**src/rtl/log_hist_threshold.sv**
```systemverilog
// Log2 gradient-magnitude histogram with a percentile scan that picks Canny thresholds.
// Accumulates one frame, scans bins in ascending order, then pulses thr_valid for one cycle.
module log_hist_threshold #(
  parameter int unsigned NBINS   = 10,
  parameter int unsigned COUNT_W = 20
) (
  input  logic       clk,
  input  logic       rst,
  input  logic       log_valid,
  input  logic [3:0] log_in,
  input  logic       log_last,
  input  logic [7:0] pct_num,
  output logic       in_ready,
  output logic       thr_valid,
  output logic [3:0] thr_high,
  output logic [3:0] thr_low
);

  localparam int unsigned CUM_W = COUNT_W + 4;
  localparam int unsigned PROD_W = COUNT_W + 8;
  localparam logic [3:0] LAST_BIN = 4'(NBINS - 1);
  localparam logic [COUNT_W-1:0] CNT_MAX = '1;

  typedef enum logic [1:0] {StAccum, StScan, StDone} state_t;

  state_t             r_state;
  logic [COUNT_W-1:0] r_bin [NBINS];
  logic [COUNT_W-1:0] r_total;
  logic [COUNT_W-1:0] r_target;
  logic [CUM_W-1:0]   r_cum;
  logic [3:0]         r_k;
  logic               r_in_ready;
  logic               r_thr_valid;
  logic [3:0]         r_thr_high;
  logic [3:0]         r_thr_low;

  logic               w_accept;
  logic [3:0]         w_idx;
  logic [COUNT_W-1:0] w_bin_inc;
  logic [COUNT_W-1:0] w_total_inc;
  logic [PROD_W-1:0]  w_product;
  logic [CUM_W-1:0]   w_cum_next;
  logic               w_hit;
  logic               w_last_k;

  always_comb begin
    w_accept    = log_valid & r_in_ready;
    w_idx       = (log_in > LAST_BIN) ? LAST_BIN : log_in;
    w_bin_inc   = (r_bin[w_idx] == CNT_MAX) ? r_bin[w_idx] : r_bin[w_idx] + 1'b1;
    w_total_inc = (r_total == CNT_MAX) ? r_total : r_total + 1'b1;
    // Target uses the total including the final sample accepted on this edge.
    w_product   = PROD_W'(w_total_inc) * PROD_W'(pct_num);
    w_cum_next  = r_cum + CUM_W'(r_bin[r_k]);
    w_hit       = w_cum_next >= CUM_W'(r_target);
    w_last_k    = (r_k == LAST_BIN);
  end

  always_ff @(posedge clk or posedge rst) begin
    if (rst) begin
      r_state     <= StAccum;
      for (int i = 0; i < int'(NBINS); i++) r_bin[i] <= '0;
      r_total     <= '0;
      r_target    <= '0;
      r_cum       <= '0;
      r_k         <= '0;
      r_in_ready  <= 1'b1;
      r_thr_valid <= 1'b0;
      r_thr_high  <= '0;
      r_thr_low   <= '0;
    end else begin
      r_thr_valid <= 1'b0;
      unique case (r_state)
        StAccum: begin
          if (w_accept) begin
            r_bin[w_idx] <= w_bin_inc;
            r_total      <= w_total_inc;
            if (log_last) begin
              r_target   <= w_product[PROD_W-1:8];
              r_cum      <= '0;
              r_k        <= '0;
              r_in_ready <= 1'b0;
              r_state    <= StScan;
            end
          end
        end
        StScan: begin
          r_cum <= w_cum_next;
          // Falling off the last bin without a hit still reports the top bin.
          if (w_hit || w_last_k) begin
            r_thr_high  <= r_k;
            r_thr_low   <= (r_k == 4'd0) ? 4'd0 : r_k - 4'd1;
            r_thr_valid <= 1'b1;
            r_state     <= StDone;
          end else begin
            r_k <= r_k + 4'd1;
          end
        end
        StDone: begin
          for (int i = 0; i < int'(NBINS); i++) r_bin[i] <= '0;
          r_total    <= '0;
          r_cum      <= '0;
          r_k        <= '0;
          r_in_ready <= 1'b1;
          r_state    <= StAccum;
        end
        default: r_state <= StAccum;
      endcase
    end
  end

  assign in_ready  = r_in_ready;
  assign thr_valid = r_thr_valid;
  assign thr_high  = r_thr_high;
  assign thr_low   = r_thr_low;

endmodule
```
**config.mk**
```make
export PLATFORM = asap7
export DESIGN_NAME = log_hist_threshold
export DESIGN_NICKNAME = d
export VERILOG_FILES = /design/src/rtl/log_hist_threshold.sv
export SDC_FILE = /design/constraint.sdc
export NUM_CORES = 1
export LEC_CHECK = 0
export BUFFER_PORTS_ARGS = -buffer_cell BUFx2_ASAP7_75t_R
export CAP_MARGIN = 20
export CORE_ASPECT_RATIO = 0.75
export CORE_MARGIN = 3
export CORE_UTILIZATION = 64
export CORNER = WC
export DETAILED_ROUTE_END_ITERATION = 12
export PLACE_DENSITY_LB_ADDON = 0.2
export REMOVE_ABC_BUFFERS = 1
export SLEW_MARGIN = 30
export SYNTH_ARGS = -nofsm -noshare
export SYNTH_HDL_FRONTEND = slang
export SYNTH_SLANG_ARGS = --single-unit
```
**constraint.sdc**
```tcl
# times in ps, capacitances in fF
create_clock -name clk -period 2570 [get_ports clk]
set_input_delay 385.5 -clock clk [delete_from_list [all_inputs] [get_ports clk]]
set_output_delay 385.5 -clock clk [all_outputs]
set_load 0.5 [all_outputs]
```
==> impl_metrics.json <==
{
  "power.density_nw_per_um2": 1590,
  "numCtsBuffers": 17,
  "finalHoldViolations": 0,
  "io_buffers": 25,
  "place_congestion": 0.616,
  "end_kind": "register",
  "synth_comb_area_leader": "compound AO/OA/AOI/OAI gates",
  "finalNetCount": 2721,
  "finalNonFillerCells": 2785,
  "dp_hpwl_um": 6000,
  "dieArea_sq_um": 827,
  "via_count": 25000,
  "slew_headroom_pct": 29.3,
  "areaGrowthSynthToFinish_pct": 6.21,
  "wl_per_cell_um": 2.96,
  "io_pins": 26,
  "drive_gt1_share_pct": 31.7,
  "reg2regPathDepth": 26,
  "synth.distinct_cells": 45,
  "synth_compound_area_share_pct": 28.6,
  "required_ps": 2658,
  "endpoint": "r_target[19]$_DFFE_PP0P_",
  "slew_viol_final": 0,
  "maxCapViolCount": 0,
  "synth_flop_cell": "DFFASRHQNx1",
  "m4WireLength_um": 1700,
  "synthCells": 2394,
  "min_path_type": "reg -> reg",
  "skew_ps": 12.4,
  "synth_xor_area_share_pct": 5.84,
  "wl_m3_um": 3840,
  "tightest_slew_ps": 226,
  "arrival_ps": 1657,
  "grt_pass1_vias": 22000,
  "routedLengthm2_um": 2540,
  "clockBufferDepth": 3,
  "die_w_um": 32.2,
  "antenna_cells": 0,
  "cts_root_buf": "BUFx8",
  "ctsResizeCount": 0,
  "synthSimpleGateAreaFrac_pct": 17.2,
  "period_share_pct": 61.0,
  "finalWirelength_um": 8230,
  "status": "finished clean",
  "async_flop_share_pct": 100,
  "vdd_ir_drop_max_v": 0.00123,
  "rows": 71,
  "p_leak_nw": 3970,
  "cp-start-kind": "register",
  "placed_cells": 2753,
  "grt_max_degree": 71,
  "postCtsSetupRepairBufs": 0,
  "hold_buffers": 0,
  "ys_seq_area_share_pct": 32.1,
  "finalSetupViolCount": 0,
  "cts.sinks": 280,
  "synth_area_per_cell_sq_um": 0.138,
  "h-tree-depth": 1,
  "period_minus_slack_ps": 1569,
  "drc": 0,
  "crit_fanout": 9,
  "grt_setup_unrepaired": "no",
  "yosysWarnings": 1,
  "die_y_um": 25.7,
  "core-area_sq_um": 502,
  "first_pass_iters": 4,
  "dp_slack_ps": 1011,
  "overflow": 0,
  "synth_seq_cells": 280,
  "setup.worst_path.start": "r_total[0]$_DFFE_PP0P_",
  "drt_first_iter_violations": 870,
  "path_clk_slew_ps": 24,
  "grt_usage_pct": 11.6,
  "setup_ws_ps": 1001,
  "start_util_pct": 65.8,
  "cts_tree": "done",
  "grt_pass1_wl_um": 12500,
  "max_freq_mhz": 637,
  "insertion_delay_ps": 126,
  "setup_tns_ps": 0,
  "synthAdderAreaFrac_pct": 8.04,
  "crit_type": "reg -> reg",
  "rrSetupSlack_ps": 1001,
  "vias_per_cell": 8.97,
  "layout_common_cells": "DFFASRHQNx1 (280), TIEHIx1 (280), INVx1 (275), AND2x2 (266), OAI22x1 (214)",
  "ant_nets": 0,
  "r2r_end": "r_target[19]$_DFFE_PP0P_",
  "syn_area_sq_um": 330,
  "r2r-start": "r_total[0]$_DFFE_PP0P_"
}
cell type report:
cell class	count	area, sq um
tie	280	12.2
timing repair buffer	100	11.4
fill	2545	151
multi-input combinational	1642	197
sequential	280	106
inverter	277	12.2
tap	178	5.19
clock inverter	2	0.146
clock buffer	26	6.01
worst max-delay path, cell delays in order (launching register included):
cell,delay [ps]
DFFASRHQNx1,119
OR4x1,89
NOR2x1,53
AND3x1,82
OR3x1,78
OR3x1,54
OR2x2,44
OR3x1,48
NOR2x1,22
OA22x2,67
NAND2x1,41
FAx1,96
FAx1,77
INVx1,32
FAx1,64
INVx1,29
FAx1,121
XOR2x2,83
NAND2x1,23
OR3x1,43
OA211x2,55
OAI21x1,20
AOI21x1,30
OA21x2,47
OAI22x1,26
AND3x1,42
OA22x2,33
cells by family (layout without fill, tap and decap cells):
family,after synthesis,after routing
AOI/OAI and AO/OA,745,745
and+or+nand+nor,634,634
buffers and inverters,471,405
DFF,280,280
adders and majority gates,143,143
xor gates and xnor gates,120,120
other,1,280
where the power goes:
part,total [mW],internal (mW),switching [mW]
Sequential,0.114,0.0938,0.0200
Clock,0.0732,0.0376,0.0354
Combinational,0.370,0.178,0.189
worst min-delay path by stage:
stage                                 from                     end  slack (ps)  cells after the start
floorplan           thr_low[3]$_DFFE_PP0P_  thr_low[3]$_DFFE_PP0P_          81                      1
global placement      in_ready$_DFFE_PP1P_    in_ready$_DFFE_PP1P_          84                      1
detailed placement   r_bin[41]$_DFFE_PP0P_   r_bin[41]$_DFFE_PP0P_          83                      1
CTS                  r_bin[41]$_DFFE_PP0P_   r_bin[41]$_DFFE_PP0P_          82                      1
global route         r_bin[20]$_DFFE_PP0P_   r_bin[20]$_DFFE_PP0P_          86                      1
finish               r_bin[41]$_DFFE_PP0P_   r_bin[41]$_DFFE_PP0P_          83                      1
cell usage after synthesis, types with 5 or more instances:
library cell / n / share of area [%]
OA22x2: 26 / 1.1
OA222x2: 28 / 1.5
OAI21x1: 50 / 1.8
BUFx2: 176 / 3.9
AO22x1: 18 / 0.72
AOI21x1: 24 / 0.85
BUFx3: 13 / 0.34
AO32x1: 32 / 1.1
OR2x2: 83 / 2.2
NOR2x1: 41 / 1.1
OA21x2: 60 / 1.9
NAND2x1: 103 / 2.7
AO221x1: 33 / 1.5
AO21x1: 178 / 4.7
OA211x2: 31 / 1.1
DFFASRHQNx1: 280 / 32
FAx1: 107 / 6.6
OA31x2: 12 / 0.79
OR4x1: 17 / 0.53
NAND3x1: 5 / 0.24
XOR2x2: 34 / 1.7
AO222x2: 21 / 1.1
OR3x1: 47 / 1.2
OAI22x1: 214 / 9.4
NOR3x1: 5 / 0.24
OR5x1: 5 / 0.18
INVx1: 276 / 3.7
XNOR2x2: 84 / 4.1
AND3x1: 43 / 1.1
AO211x2: 5 / 0.35
MAJx2: 36 / 1.4
AND4x1: 15 / 0.46
AND2x2: 266 / 7.0
sequential cells by signal (all words and copies together), names as in the netlist:
signal and flops:
in_ready 1, r_bin 200, r_cum 24, r_k 4, r_state 2, r_target 20
r_total 20, thr_high 4, thr_low 4, thr_valid 1
per-stage QoR:
| step | power, mW | util, % | cell area, sq um | hold slack (ps) |
|---|---|---|---|---|
| floorplan | 0.431 | - | 328 | 80.8 |
| global placement | 0.467 | 67.3 | 338 | 83.8 |
| detailed placement | 0.478 | 68.4 | 343 | 82.9 |
| CTS | 0.551 | 69.6 | 349 | 82.4 |
| global route | 0.574 | 69.9 | 351 | 86.4 |
| finish | 0.558 | 69.9 | 351 | 83.3 |
routing by layer:
layer / track usage [%] / part of all wire, % / vias up
M4: 3.84 / 21 / 170
M1: - / - / 8201
M2: 29.0 / 31 / 13900
M7: 0 / 0 / -
M6: 0 / 0.012 / 0
M3: 22.3 / 47 / 2674
M5: 1.27 / 1.9 / 8
No activity file was read; power rests on OpenSTA's default activity.
